## config.mk

```make
export PLATFORM = asap7
export DESIGN_NAME = fairy_muldiv_unit
export DESIGN_NICKNAME = d
export VERILOG_FILES = /design/src/rtl/fairy_muldiv_pkg.sv /design/src/rtl/fairy_muldiv_step.sv /design/src/rtl/fairy_muldiv_unit.sv
export SDC_FILE = /design/constraint.sdc
export NUM_CORES = 1
export LEC_CHECK = 0
export BUFFER_PORTS_ARGS = -buffer_cell BUFx4_ASAP7_75t_R
export CORE_UTILIZATION = 30
export CORNER = BC
export DETAILED_ROUTE_END_ITERATION = 16
export PLACE_DENSITY = 0.47
export SYNTH_ARGS = -nofsm -noshare
export SYNTH_HDL_FRONTEND = slang
export SYNTH_SLANG_ARGS = --single-unit
```

## constraint.sdc

```tcl
# times in ps, capacitances in fF
create_clock -name clk -period 710 [get_ports clk]
set_clock_uncertainty 5 [all_clocks]
set_input_delay 35.5 -clock clk [delete_from_list [all_inputs] [get_ports clk]]
set_output_delay 35.5 -clock clk [all_outputs]
set_load 2 [all_outputs]
```

## src/rtl/fairy_muldiv_pkg.sv

```systemverilog
// fairy_muldiv_pkg: shared definitions for the iterative multiply/divide unit.
//   - op_i encodings issued by the execute stage
//   - FSM state type used by fairy_muldiv_unit
package fairy_muldiv_pkg;

  localparam logic [2:0] OP_MULT  = 3'd0;
  localparam logic [2:0] OP_MULTU = 3'd1;
  localparam logic [2:0] OP_DIV   = 3'd2;
  localparam logic [2:0] OP_DIVU  = 3'd3;
  localparam logic [2:0] OP_MTHI  = 3'd4;
  localparam logic [2:0] OP_MTLO  = 3'd5;

  typedef enum logic [1:0] {
    ST_IDLE,
    ST_MUL,
    ST_DIV,
    ST_FIX
  } state_t;

endpackage

```

## src/rtl/fairy_muldiv_step.sv

```systemverilog
// fairy_muldiv_step: one combinational iteration of the mul/div datapath.
//   i_mode_div : 0 = shift-add multiply step, 1 = restoring divide step
//   i_hi/i_lo  : current accumulator pair
//                MUL: partial product high half / multiplier bits still to consume
//                DIV: partial remainder / dividend bits being shifted into quotient
//   i_opnd     : multiplicand magnitude (MUL) or divisor magnitude (DIV)
//   o_hi/o_lo  : accumulator pair after this iteration
module fairy_muldiv_step #(
  parameter int unsigned XLEN     = 32,
  parameter int unsigned MUL_BITS = 4
) (
  input  logic            i_mode_div,
  input  logic [XLEN-1:0] i_hi,
  input  logic [XLEN-1:0] i_lo,
  input  logic [XLEN-1:0] i_opnd,
  output logic [XLEN-1:0] o_hi,
  output logic [XLEN-1:0] o_lo
);

  logic [XLEN+MUL_BITS-1:0] w_a_ext;
  logic [XLEN+MUL_BITS-1:0] w_m_ext;
  logic [XLEN+MUL_BITS-1:0] w_pp;
  logic [XLEN+MUL_BITS-1:0] w_sum;
  logic [XLEN:0]            w_shift;
  logic                     w_ge;

  // hi + multiplicand * (low MUL_BITS of multiplier) always fits XLEN+MUL_BITS bits
  assign w_a_ext = {{MUL_BITS{1'b0}}, i_opnd};
  assign w_m_ext = {{XLEN{1'b0}}, i_lo[MUL_BITS-1:0]};
  assign w_pp    = w_a_ext * w_m_ext;
  assign w_sum   = {{MUL_BITS{1'b0}}, i_hi} + w_pp;

  assign w_shift = {i_hi, i_lo[XLEN-1]};
  assign w_ge    = (w_shift >= {1'b0, i_opnd});

  always_comb begin
    // {sum, multiplier} shifted right by MUL_BITS; consumed multiplier bits drop out
    o_hi = w_sum[XLEN+MUL_BITS-1:MUL_BITS];
    o_lo = {w_sum[MUL_BITS-1:0], i_lo[XLEN-1:MUL_BITS]};
    if (i_mode_div) begin
      // difference is below the divisor, so the top bit of w_shift can be dropped
      o_hi = w_ge ? (w_shift[XLEN-1:0] - i_opnd) : w_shift[XLEN-1:0];
      o_lo = {i_lo[XLEN-2:0], w_ge};
    end
  end

endmodule

```

## src/rtl/fairy_muldiv_unit.sv

```systemverilog
// fairy_muldiv_unit: iterative multiply/divide unit with architectural HI/LO.
//   clk, reset       : clock, asynchronous active-high reset
//   start_i, op_i    : issue request and operation (MULT/MULTU/DIV/DIVU/MTHI/MTLO)
//   a_i, b_i         : rs / rt operands
//   flush_i          : cancels any in-flight operation, blocks issue this cycle
//   busy_o           : iteration in progress
//   done_o           : one-cycle pulse after HI/LO written by MUL/DIV
//   hi_o, lo_o       : HI / LO registers
module fairy_muldiv_unit
  import fairy_muldiv_pkg::*;
#(
  parameter int unsigned XLEN     = 32,
  parameter int unsigned MUL_BITS = 4
) (
  input  logic            clk,
  input  logic            reset,
  input  logic            start_i,
  input  logic [2:0]      op_i,
  input  logic [XLEN-1:0] a_i,
  input  logic [XLEN-1:0] b_i,
  input  logic            flush_i,
  output logic            busy_o,
  output logic            done_o,
  output logic [XLEN-1:0] hi_o,
  output logic [XLEN-1:0] lo_o
);

  localparam int unsigned MUL_ITERS = XLEN / MUL_BITS;
  localparam int unsigned CW        = $clog2(XLEN);

  state_t            r_state, w_state_nxt;
  logic [CW-1:0]     r_cnt;
  logic [XLEN-1:0]   r_acc_hi, r_acc_lo, r_opnd, r_a_raw;
  logic [XLEN-1:0]   r_hi, r_lo;
  logic              r_neg_q, r_neg_r, r_is_div, r_div_zero, r_done;

  logic              w_issue, w_md_op, w_div_op, w_signed_op, w_accept;
  logic              w_a_neg, w_b_neg;
  logic [XLEN-1:0]   w_a_mag, w_b_mag;
  logic [XLEN-1:0]   w_step_hi, w_step_lo;
  logic [2*XLEN-1:0] w_prod, w_prod_fix;
  logic [XLEN-1:0]   w_res_hi, w_res_lo;

  assign w_issue     = (r_state == ST_IDLE) && start_i && !flush_i;
  assign w_div_op    = (op_i == OP_DIV) || (op_i == OP_DIVU);
  assign w_md_op     = (op_i == OP_MULT) || (op_i == OP_MULTU) || w_div_op;
  assign w_signed_op = (op_i == OP_MULT) || (op_i == OP_DIV);
  assign w_accept    = w_issue && w_md_op;

  assign w_a_neg = w_signed_op && a_i[XLEN-1];
  assign w_b_neg = w_signed_op && b_i[XLEN-1];
  assign w_a_mag = w_a_neg ? -a_i : a_i;
  assign w_b_mag = w_b_neg ? -b_i : b_i;

  fairy_muldiv_step #(
    .XLEN     (XLEN),
    .MUL_BITS (MUL_BITS)
  ) u_step (
    .i_mode_div (r_is_div),
    .i_hi       (r_acc_hi),
    .i_lo       (r_acc_lo),
    .i_opnd     (r_opnd),
    .o_hi       (w_step_hi),
    .o_lo       (w_step_lo)
  );

  always_ff @(posedge clk or posedge reset) begin
    if (reset) r_state <= ST_IDLE;
    else       r_state <= w_state_nxt;
  end

  always_comb begin
    w_state_nxt = r_state;
    case (r_state)
      ST_IDLE: if (w_accept) w_state_nxt = w_div_op ? ST_DIV : ST_MUL;
      ST_MUL,
      ST_DIV: begin
        if (flush_i)              w_state_nxt = ST_IDLE;
        else if (r_cnt == '0)     w_state_nxt = ST_FIX;
      end
      ST_FIX:  w_state_nxt = ST_IDLE;
      default: w_state_nxt = ST_IDLE;
    endcase
  end

  // Iteration datapath: MUL keeps {partial high, multiplier} and shifts right;
  // DIV keeps {remainder, dividend/quotient} and shifts left.
  always_ff @(posedge clk or posedge reset) begin
    if (reset) begin
      r_cnt      <= '0;
      r_acc_hi   <= '0;
      r_acc_lo   <= '0;
      r_opnd     <= '0;
      r_a_raw    <= '0;
      r_neg_q    <= 1'b0;
      r_neg_r    <= 1'b0;
      r_is_div   <= 1'b0;
      r_div_zero <= 1'b0;
    end else if (w_accept) begin
      r_cnt      <= w_div_op ? CW'(XLEN - 1) : CW'(MUL_ITERS - 1);
      r_acc_hi   <= '0;
      r_acc_lo   <= w_div_op ? w_a_mag : w_b_mag;
      r_opnd     <= w_div_op ? w_b_mag : w_a_mag;
      r_a_raw    <= a_i;
      r_neg_q    <= w_a_neg ^ w_b_neg;
      r_neg_r    <= w_a_neg;
      r_is_div   <= w_div_op;
      r_div_zero <= (b_i == '0);
    end else if (r_state == ST_MUL || r_state == ST_DIV) begin
      r_cnt    <= r_cnt - 1'b1;
      r_acc_hi <= w_step_hi;
      r_acc_lo <= w_step_lo;
    end
  end

  assign w_prod     = {r_acc_hi, r_acc_lo};
  assign w_prod_fix = r_neg_q ? -w_prod : w_prod;

  always_comb begin
    w_res_hi = w_prod_fix[2*XLEN-1:XLEN];
    w_res_lo = w_prod_fix[XLEN-1:0];
    if (r_is_div) begin
      if (r_div_zero) begin
        w_res_hi = r_a_raw;
        w_res_lo = '1;
      end else begin
        w_res_hi = r_neg_r ? -r_acc_hi : r_acc_hi;
        w_res_lo = r_neg_q ? -r_acc_lo : r_acc_lo;
      end
    end
  end

  always_ff @(posedge clk or posedge reset) begin
    if (reset) begin
      r_hi   <= '0;
      r_lo   <= '0;
      r_done <= 1'b0;
    end else begin
      r_done <= 1'b0;
      if (r_state == ST_FIX && !flush_i) begin
        r_hi   <= w_res_hi;
        r_lo   <= w_res_lo;
        r_done <= 1'b1;
      end else if (w_issue) begin
        if (op_i == OP_MTHI) r_hi <= a_i;
        if (op_i == OP_MTLO) r_lo <= a_i;
      end
    end
  end

  assign busy_o = (r_state != ST_IDLE);
  assign done_o = r_done;
  assign hi_o   = r_hi;
  assign lo_o   = r_lo;

endmodule

```

==> flow_summary.json, run 1 <==
{
  "outcome": "complete, no violations",
  "hp-class": "in -> reg",
  "clock.fmax_ghz": 1.65,
  "dp_slack_ps": 114,
  "final_max_slew_viol_count": 0,
  "clk_latency_ps": 69,
  "worst_slew_pin_slew_ps": 310,
  "timing.rr.start": "r_acc_lo[1]$_DFFE_PP0P_",
  "ys_ff_latch": 204,
  "required_ps": 756,
  "ant_nets": 0,
  "yosysMostFrequentCell": "INVx1",
  "use_m4_pct": 2.42,
  "synth_top_area_share_pct": 23.0,
  "grt_max_degree": 96,
  "drv_cap": 0,
  "cts_tree": "done",
  "synthCells": 2743,
  "clock_path_buffers": 3,
  "finalCritPeriodShare_pct": 85.6,
  "ys_seq_area_share_pct": 23.0,
  "synth_comb_area_leader": "compound AO/OA/AOI/OAI gates",
  "rr_worst_depth": 17,
  "endpoint_kind": "flop",
  "gp_congestion": 0.595,
  "timing.final.ws_setup_ps": 102,
  "fin_tns_setup_ps": 0,
  "grtUsagem2_pct": 23.1,
  "die_w_um": 35.5,
  "dr_total_vias": 26780,
  "drt_wl_total_um": 10800,
  "area_growth_pct": 8.42,
  "whs_path_depth": 3,
  "synth_area_leaders": "DFFASRHQNx1 (23%), XNOR2x2 (11%), AO21x1 (6.1%), FAx1 (5.6%), NOR2x1 (5.5%)",
  "post_dp_cell_area_um2": 354,
  "grt_pass1_wl_um": 15400,
  "drcViolationCount": 0,
  "grt-ovfl-total": 0,
  "multi_input_area_um2": 230,
  "synthAdderAreaFrac_pct": 7.41,
  "rsz0062_at_grt": "false",
  "ys_types": 40,
  "cts-root-buf": "BUFx8",
  "ys_async_sr_fraction_pct": 100,
  "std_cell_rows": 123,
  "worst-setup-path-type": "reg -> reg",
  "wire_per_inst_um": 3.30,
  "hold_viol_final": 0,
  "avgSynthCellArea_um2": 0.123,
  "track_usage_pct": 9.98,
  "cts.sinks": 204,
  "timing.slew.headroom_pct": 3.04,
  "viasPerCell": 8.16,
  "hold_end": "r_a_raw[24]$_DFFE_PP0P_",
  "ff_latch_area_um2": 77.3,
  "yosys.area.top_type": "DFFASRHQNx1",
  "timing.hold.worst.start": "a_i[24]",
  "rrSetupSlack_ps": 102,
  "core_area_um2": 1110,
  "fill_cells": 5479,
  "dp_hpwl_um": 8200,
  "grt_pass1_vias": 23656,
  "postLayoutCellArea_um2": 365,
  "synth_area_um2": 336,
  "cp-start-kind": "flop",
  "synthTopCellsByCount": "INVx1 (311), AO21x1 (236), XNOR2x2 (222), BUFx2 (216), NOR2x1 (210)",
  "synth_xor_area_share_pct": 13.5,
  "drive_gt1_share_pct": 36.3,
  "fp.dieH_um": 35.5,
  "dieArea_um2": 1260,
  "synth-compound-area-share_pct": 24.2,
  "setup_violations": 0,
  "r2r_end": "r_acc_hi[30]$_DFFE_PP0P_",
  "yosysWarnings": 1,
  "grt_use_m3_pct": 21.5,
  "synth_simple_gate_area_share_pct": 23.1,
  "numCtsBuffers": 15,
  "whs_ps": 3.94,
  "dr.pass1.iters": 4,
  "crit_arrival_ps": 654,
  "top_usage_layer": "M2",
  "layout.nets": 3129,
  "ioPinCount": 137,
  "cts_setup_buffers": 0,
  "period_needed_ps": 608,
  "cp_max_fo": 19,
  "io_buffers": 136,
  "clkSlewWorstSetupHoldPaths_ps": 13,
  "drt_iter0_drc": 648,
  "h-tree-depth": 1,
  "start_util_pct": 30.3,
  "synth_ff_type": "DFFASRHQNx1",
  "diodes": 0
}
-- routing by layer --
layer / vias to the layer above / wire length (µm)
M4: 158 / 887
M7: - / 0
M5: 2 / 177
M6: 0 / 0
M3: 1514 / 5560
M2: 15855 / 4220
M1: 9251 / -
-- area by class of cell --
class	instances	share of cell area [%]
multi-input combinational	2009	63.0
sequential	204	21.2
timing repair buffer	221	5.62
inverter	311	3.74
tap	308	2.46
tie	204	2.45
clock buffer	23	1.51
clock inverter	2	0.0639
-- through the flow --
stage          util (%)  instances
6_report           32.9       3282
5_1_grt            32.9       3282
4_1_cts            32.9       3282
3_5_place_dp       31.9       3188
3_3_place_gp       31.9       3188
2_1_floorplan         -       2946
-- worst max path at each step --
stage,to,startpoint,slack [ps]
after floorplan,r_acc_hi[24]$_DFFE_PP0P_,r_acc_lo[2]$_DFFE_PP0P_,159
after global placement,r_acc_hi[30]$_DFFE_PP0P_,r_acc_lo[2]$_DFFE_PP0P_,122
after detailed placement,r_acc_hi[30]$_DFFE_PP0P_,r_acc_lo[1]$_DFFE_PP0P_,114
after CTS,r_acc_hi[30]$_DFFE_PP0P_,r_acc_lo[1]$_DFFE_PP0P_,108
after global routing,r_acc_hi[30]$_DFFE_PP0P_,r_acc_lo[1]$_DFFE_PP0P_,83
final,r_acc_hi[30]$_DFFE_PP0P_,r_acc_lo[1]$_DFFE_PP0P_,102
-- repair_timing --
item,CTS,global route
gates resized for setup,0,0
endpoints found under the hold margin,78,0
hold buffers,69,0
-- registers in the layout, indices dropped and copies added (netlist names) --
name,count
r_neg_r,1
r_acc_lo,32
r_cnt,5
r_neg_q,1
done_o,1
r_opnd,32
hi_o,32
r_acc_hi,32
r_state,2
lo_o,32
r_div_zero,1
r_is_div,1
r_a_raw,32
-- cells by family (layout without fill, tap and decap cells) --
family,after synthesis,count (layout)
flip-flops,204,204
other,1,204
XOR/XNOR,284,284
AO/OA/AOI/OAI,721,721
AND/OR/NAND/NOR,865,865
buffers and inverters,529,557
adder cells (fa/ha/maj),139,139
-- cell usage in the layout, fill, tap and decap left out, drive strengths merged, types with 8 or more instances in the layout --
cell type,synthesis,final
AND2,176,176
AND3,69,69
AND4,42,42
AND5,13,13
AO21,236,236
AO22,18,18
AO221,39,39
AO222,14,14
AO32,23,23
AOI21,48,48
AOI211,16,16
AOI22,45,45
BUF,218,244
DFFASRHQN,204,204
FA,92,92
INV,311,313
MAJ,47,47
NAND2,188,188
NOR2,210,210
OA21,130,130
OA211,102,102
OAI21,26,26
OR2,62,62
OR3,67,67
OR4,24,24
OR5,8,8
TIEHI,1,204
XNOR2,223,223
XOR2,61,61
-- critical path, stage by stage (launching register included) --
cell         delay, ps
DFFASRHQNx1         98
NOR2x1              25
FAx1                35
INVx1               16
FAx1                32
INVx1               13
FAx1                99
AOI22x1             21
AO32x1              29
AO21x1              23
AO21x1              29
AO21x1              24
AO221x1             27
NAND2x1             20
AND3x1              22
OA21x2              16
XOR2x2              24
AO221x1             18
Power of run 1 is not shown: default switching activity piles up to over one toggle a cycle in this logic, so the estimate is an artifact.
==> run 2: changes to the inputs <==
--- a/config.mk
+++ b/config.mk
@@ -6,6 +6,7 @@
 export NUM_CORES = 1
 export LEC_CHECK = 0
 export BUFFER_PORTS_ARGS = -buffer_cell BUFx4_ASAP7_75t_R
+export CORE_ASPECT_RATIO = 1.4
 export CORE_UTILIZATION = 30
 export CORNER = BC
 export DETAILED_ROUTE_END_ITERATION = 16
==> flow_summary.json, run 2 (synthesized netlist as in run 1, its figures left out) <==
{
  "grt_pass1_wl_um": 16200,
  "wl_m2_um": 3820,
  "outcome": "finished with violations",
  "timing.slew.headroom_pct": -4.07,
  "hold_viol_final": 0,
  "grt-ovfl-total": 0,
  "std_cell_rows": 146,
  "diodes": 0,
  "rsz0062_at_grt": "false",
  "drt_iter0_drc": 574,
  "m4_length_um": 699,
  "drt_wl_total_um": 11500,
  "cp_max_fo": 23,
  "crit_arrival_ps": 640,
  "most-common-layout-cells": "INVx1 (309), AO21x1 (236), XNOR2x2 (222)",
  "wl_m3_um": 6720,
  "clock.fmax_ghz": 1.69,
  "cts_tree": "done",
  "dp_hpwl_um": 8920,
  "worst-setup-path-type": "reg -> reg",
  "cp-start-kind": "flop",
  "period_needed_ps": 593,
  "ff_latch_area_um2": 77.3,
  "wire_per_inst_um": 3.46,
  "layout.nets": 3123,
  "endpoint_kind": "flop",
  "fin_tns_setup_ps": 0,
  "cts_setup_buffers": 0,
  "worst_slew_pin_slew_ps": 333,
  "hp-class": "in -> async",
  "violations": "slew limit",
  "ioPinCount": 137,
  "setup_violations": 0,
  "start_util_pct": 30.2,
  "finalCritPeriodShare_pct": 83.6,
  "viasPerCell": 8.07,
  "track_usage_pct": 10.7,
  "cts-root-buf": "BUFx8",
  "drive_gt1_share_pct": 36.2,
  "dieArea_um2": 1260,
  "grt_pass1_vias": 24079,
  "required_ps": 757,
  "dr_total_vias": 26905,
  "multi_input_area_um2": 230,
  "grt_max_degree": 100,
  "fill_cells": 5548,
  "dr.pass1.iters": 4,
  "fp.dieH_um": 41.6,
  "cts.sinks": 204,
  "clkSlewWorstSetupHoldPaths_ps": 14,
  "postCtsResizedCells": 0,
  "die_w_um": 30.3,
  "clk_latency_ps": 67,
  "area_growth_pct": 8.86,
  "layout_commonest_cell": "INVx1",
  "gp_congestion": 0.587,
  "h-tree-depth": 1,
  "clock_path_buffers": 3,
  "drcViolationCount": 0,
  "io_buffers": 136,
  "core_area_um2": 1110,
  "final_max_slew_viol_count": 24,
  "ant_nets": 0,
  "numCtsBuffers": 14,
  "drv_cap": 0
}
-- run 2: layer usage --
metal | vias up | GRT usage [%] | part of all wire, %
M7 | - | 0 | 0
M6 | 0 | 0 | 0
M5 | 0 | 2.05 | 2.7
M4 | 167 | 1.43 | 6.1
M3 | 1528 | 26.4 | 58
M2 | 15971 | 20.8 | 33
M1 | 9239 | - | -
-- run 2: repair_timing --
| item | CTS | global route |
|---|---|---|
| endpoints found under the setup margin | 0 | 0 |
| hold buffers | 60 | 0 |
| endpoints found under the hold margin | 77 | 0 |
-- run 2: cell type report --
type | instances | area share (%)
multi-input combinational | 2009 | 62.7
sequential | 204 | 21.1
clock inverter | 2 | 0.115
inverter | 311 | 3.73
clock buffer | 21 | 1.48
tie | 204 | 2.44
tap | 366 | 2.91
timing repair buffer | 216 | 5.51
-- run 2: final timing paths --
kind                       cells past startpoint               startpoint                  endpoint  slack, ps
min in group clk                               4                   b_i[7]   r_acc_lo[7]$_DFFE_PP0P_          5
max reg2reg                                   18  r_acc_lo[1]$_DFFE_PP0P_  r_acc_hi[24]$_DFFE_PP0P_        117
min reg2reg                                    2  r_a_raw[17]$_DFFE_PP0P_   r_a_raw[17]$_DFFE_PP0P_         42
max in group asynchronous                      5                    reset      hi_o[30]$_DFFE_PP0P_        548
min                                            4                    reset      lo_o[18]$_DFFE_PP0P_          2
max                                           18  r_acc_lo[1]$_DFFE_PP0P_  r_acc_hi[24]$_DFFE_PP0P_        117
-- run 2: through the flow --
step	utilization, %	std cells	cell area (µm²)	hold WS [ps]	setup WS, ps
floorplan	-	2946	345	35.4	159
global placement	32.0	3250	356	41.9	117
detailed placement	32.0	3250	356	41.6	116
CTS	32.9	3333	366	0.0893	112
global route	32.9	3333	366	0.663	96.9
finish	32.9	3333	366	2.37	117
-- run 2: critical path: stages (launching register included) --
cell and delay (ps):
DFFASRHQNx1 90, BUFx3 50, NOR2x1 19, FAx1 33
INVx1 15, FAx1 33, INVx1 14, FAx1 61
XNOR2x2 37, AO221x1 29, NOR2x1 9, AO21x1 26
AO31x2 23, AO221x1 22, AND4x1 29, OR2x2 18
XOR2x2 23, OA21x2 14, AO32x1 18
Power of run 2 is left out for the same reason.
==> run 3: changes to the inputs <==
--- a/config.mk
+++ b/config.mk
@@ -10,7 +10,7 @@
 export CORE_UTILIZATION = 30
 export CORNER = BC
 export DETAILED_ROUTE_END_ITERATION = 16
-export PLACE_DENSITY = 0.47
+export PLACE_DENSITY = 0.49
 export SYNTH_ARGS = -nofsm -noshare
 export SYNTH_HDL_FRONTEND = slang
 export SYNTH_SLANG_ARGS = --single-unit
==> constraint.sdc (replaced) <==
# times in ps, capacitances in fF
create_clock -name clk -period 505 [get_ports clk]
set_clock_uncertainty 5 [all_clocks]
set_input_delay 25.25 -clock clk [delete_from_list [all_inputs] [get_ports clk]]
set_output_delay 25.25 -clock clk [all_outputs]
set_load 2 [all_outputs]
==> flow_summary.json, run 3 (synthesized netlist as in run 1, its figures left out) <==
{
  "cp_max_fo": 8,
  "period_needed_ps": 497,
  "fin_cells": 3539,
  "whs_ps": 3.61,
  "r2r_end": "r_acc_hi[24]$_DFFE_PP0P_",
  "track_usage_pct": 10.6,
  "hp-class": "in -> reg",
  "rsz0062_at_grt": "true",
  "drv_cap": 0,
  "multi_input_area_um2": 230,
  "layout.nets": 3328,
  "gp_congestion": 0.605,
  "final_max_slew_viol_count": 0,
  "fill_cells": 5823,
  "most-common-layout-cells": "INVx1 (309), AO21x1 (234), XNOR2x2 (222)",
  "drcViolationCount": 0,
  "hold_end": "lo_o[7]$_DFFE_PP0P_",
  "layout_commonest_cell": "INVx1",
  "area_growth_pct": 14.4,
  "timing.slew.headroom_pct": 22.6,
  "rrSetupSlack_ps": 8,
  "dr.pass1.iters": 4,
  "grt_pass1_wl_um": 16100,
  "worst-setup-path-type": "reg -> reg",
  "drt_iter0_drc": 667,
  "drt_wl_total_um": 11500,
  "clock.fmax_ghz": 2.01,
  "cts-root-buf": "BUFx8",
  "crit_arrival_ps": 541,
  "dieArea_um2": 1260,
  "ioPinCount": 137,
  "dr_total_vias": 27341,
  "post_dp_cell_area_um2": 367,
  "clkSlewWorstSetupHoldPaths_ps": 14,
  "finalCritPeriodShare_pct": 98.4,
  "core_area_um2": 1110,
  "clock_path_buffers": 3,
  "setup_violations": 0,
  "wire_per_inst_um": 3.26,
  "ant_nets": 0,
  "grt_max_degree": 68,
  "die_w_um": 30.3,
  "whs_path_depth": 5,
  "cts_tree": "done",
  "outcome": "complete, no violations",
  "grt-ovfl-total": 0,
  "numCtsBuffers": 14,
  "endpoint_kind": "flop",
  "viasPerCell": 7.73,
  "cts.sinks": 204,
  "grt_pass1_vias": 23877,
  "clk_latency_ps": 66,
  "worst_slew_pin_slew_ps": 248,
  "timing.hold.worst.start": "a_i[7]",
  "h-tree-depth": 1,
  "drive_gt1_share_pct": 40.6,
  "hold_viol_final": 0,
  "cp-start-kind": "flop",
  "dp.cells": 3363,
  "fin_tns_setup_ps": 0,
  "required_ps": 549,
  "dp_hpwl_um": 8900,
  "fp.dieH_um": 41.6,
  "ff_latch_area_um2": 77.3,
  "postLayoutCellArea_um2": 385,
  "timing.rr.start": "r_acc_lo[2]$_DFFE_PP0P_",
  "std_cell_rows": 146,
  "critical_path.startpoint": "r_acc_lo[2]$_DFFE_PP0P_",
  "io_buffers": 136,
  "start_util_pct": 30.2,
  "diodes": 0,
  "rr_worst_depth": 19
}
-- run 3: cell types whose count changed in the layout (fill, tap and decap cells not counted), sizes merged --
cell	before	now
BUF	237	440
INV	312	316
CKINVDC	1	0
-- run 3: per-stage QoR --
stage          utilization, %  setup WS, ps
3_3_place_gp             33.0         -11.4
3_5_place_dp             33.0         -10.9
4_1_cts                  34.2        0.0360
2_1_floorplan               -         -3.34
5_1_grt                  34.6         -9.27
6_report                 34.6          7.92
-- run 3: how the worst max path moves through the flow --
stage / to / slack (ps) / depth (start not counted)
2_1_floorplan: r_acc_hi[30]$_DFFE_PP0P_ / -3 / 19
3_3_place_gp: r_acc_hi[17]$_DFFE_PP0P_ / -11 / 18
3_5_place_dp: r_acc_hi[17]$_DFFE_PP0P_ / -11 / 18
4_1_cts: r_acc_hi[24]$_DFFE_PP0P_ / 0.04 / 19
5_1_grt: r_acc_hi[24]$_DFFE_PP0P_ / -9 / 19
6_report: r_acc_hi[24]$_DFFE_PP0P_ / 8 / 19
-- run 3: critical path, cell delays in order (launching register included) --
cell and delay (ps):
DFFASRHQNx1 50, BUFx6f 21, BUFx3 20, NOR2x2 9, FAx1 30, INVx1 14
FAx1 30, INVx1 15, FAx1 45, XNOR2x2 35, AO221x1 28, NOR2x1 9
AO21x2 19, AO31x2 18, AO221x1 22, AND4x1 30, OR2x2 18, XOR2x2 23
OA21x2 14, AO32x1 18
-- run 3: layer usage --
layer  global-route usage (%)  wire length (µm)  vias to the layer above
M7                      0.391                17                        -
M5                       1.45               233                        8
M4                       1.04               668                      145
M2                       21.7              3970                    16205
M3                       25.9              6650                     1333
M6                      0.236                10                        2
M1                          -                 -                     9648
-- run 3: timing repair --
action | CTS | global route
gates cloned | 0 | 0
endpoints found under the hold margin | 130 | 1
pin swaps | 16 | 38
setup buffers | 21 | 36
endpoints found under the setup margin | 12 | 13
resized for setup | 0 | 9
hold buffers | 94 | 1
-- run 3: final cells by class --
class,instances,area share (%)
sequential,204,20.1
timing repair buffer,421,10.1
tie,204,2.32
multi-input combinational,2009,59.8
tap,366,2.77
clock buffer,19,1.34
inverter,311,3.55
clock inverter,5,0.106
Power of run 3 is left out for the same reason.
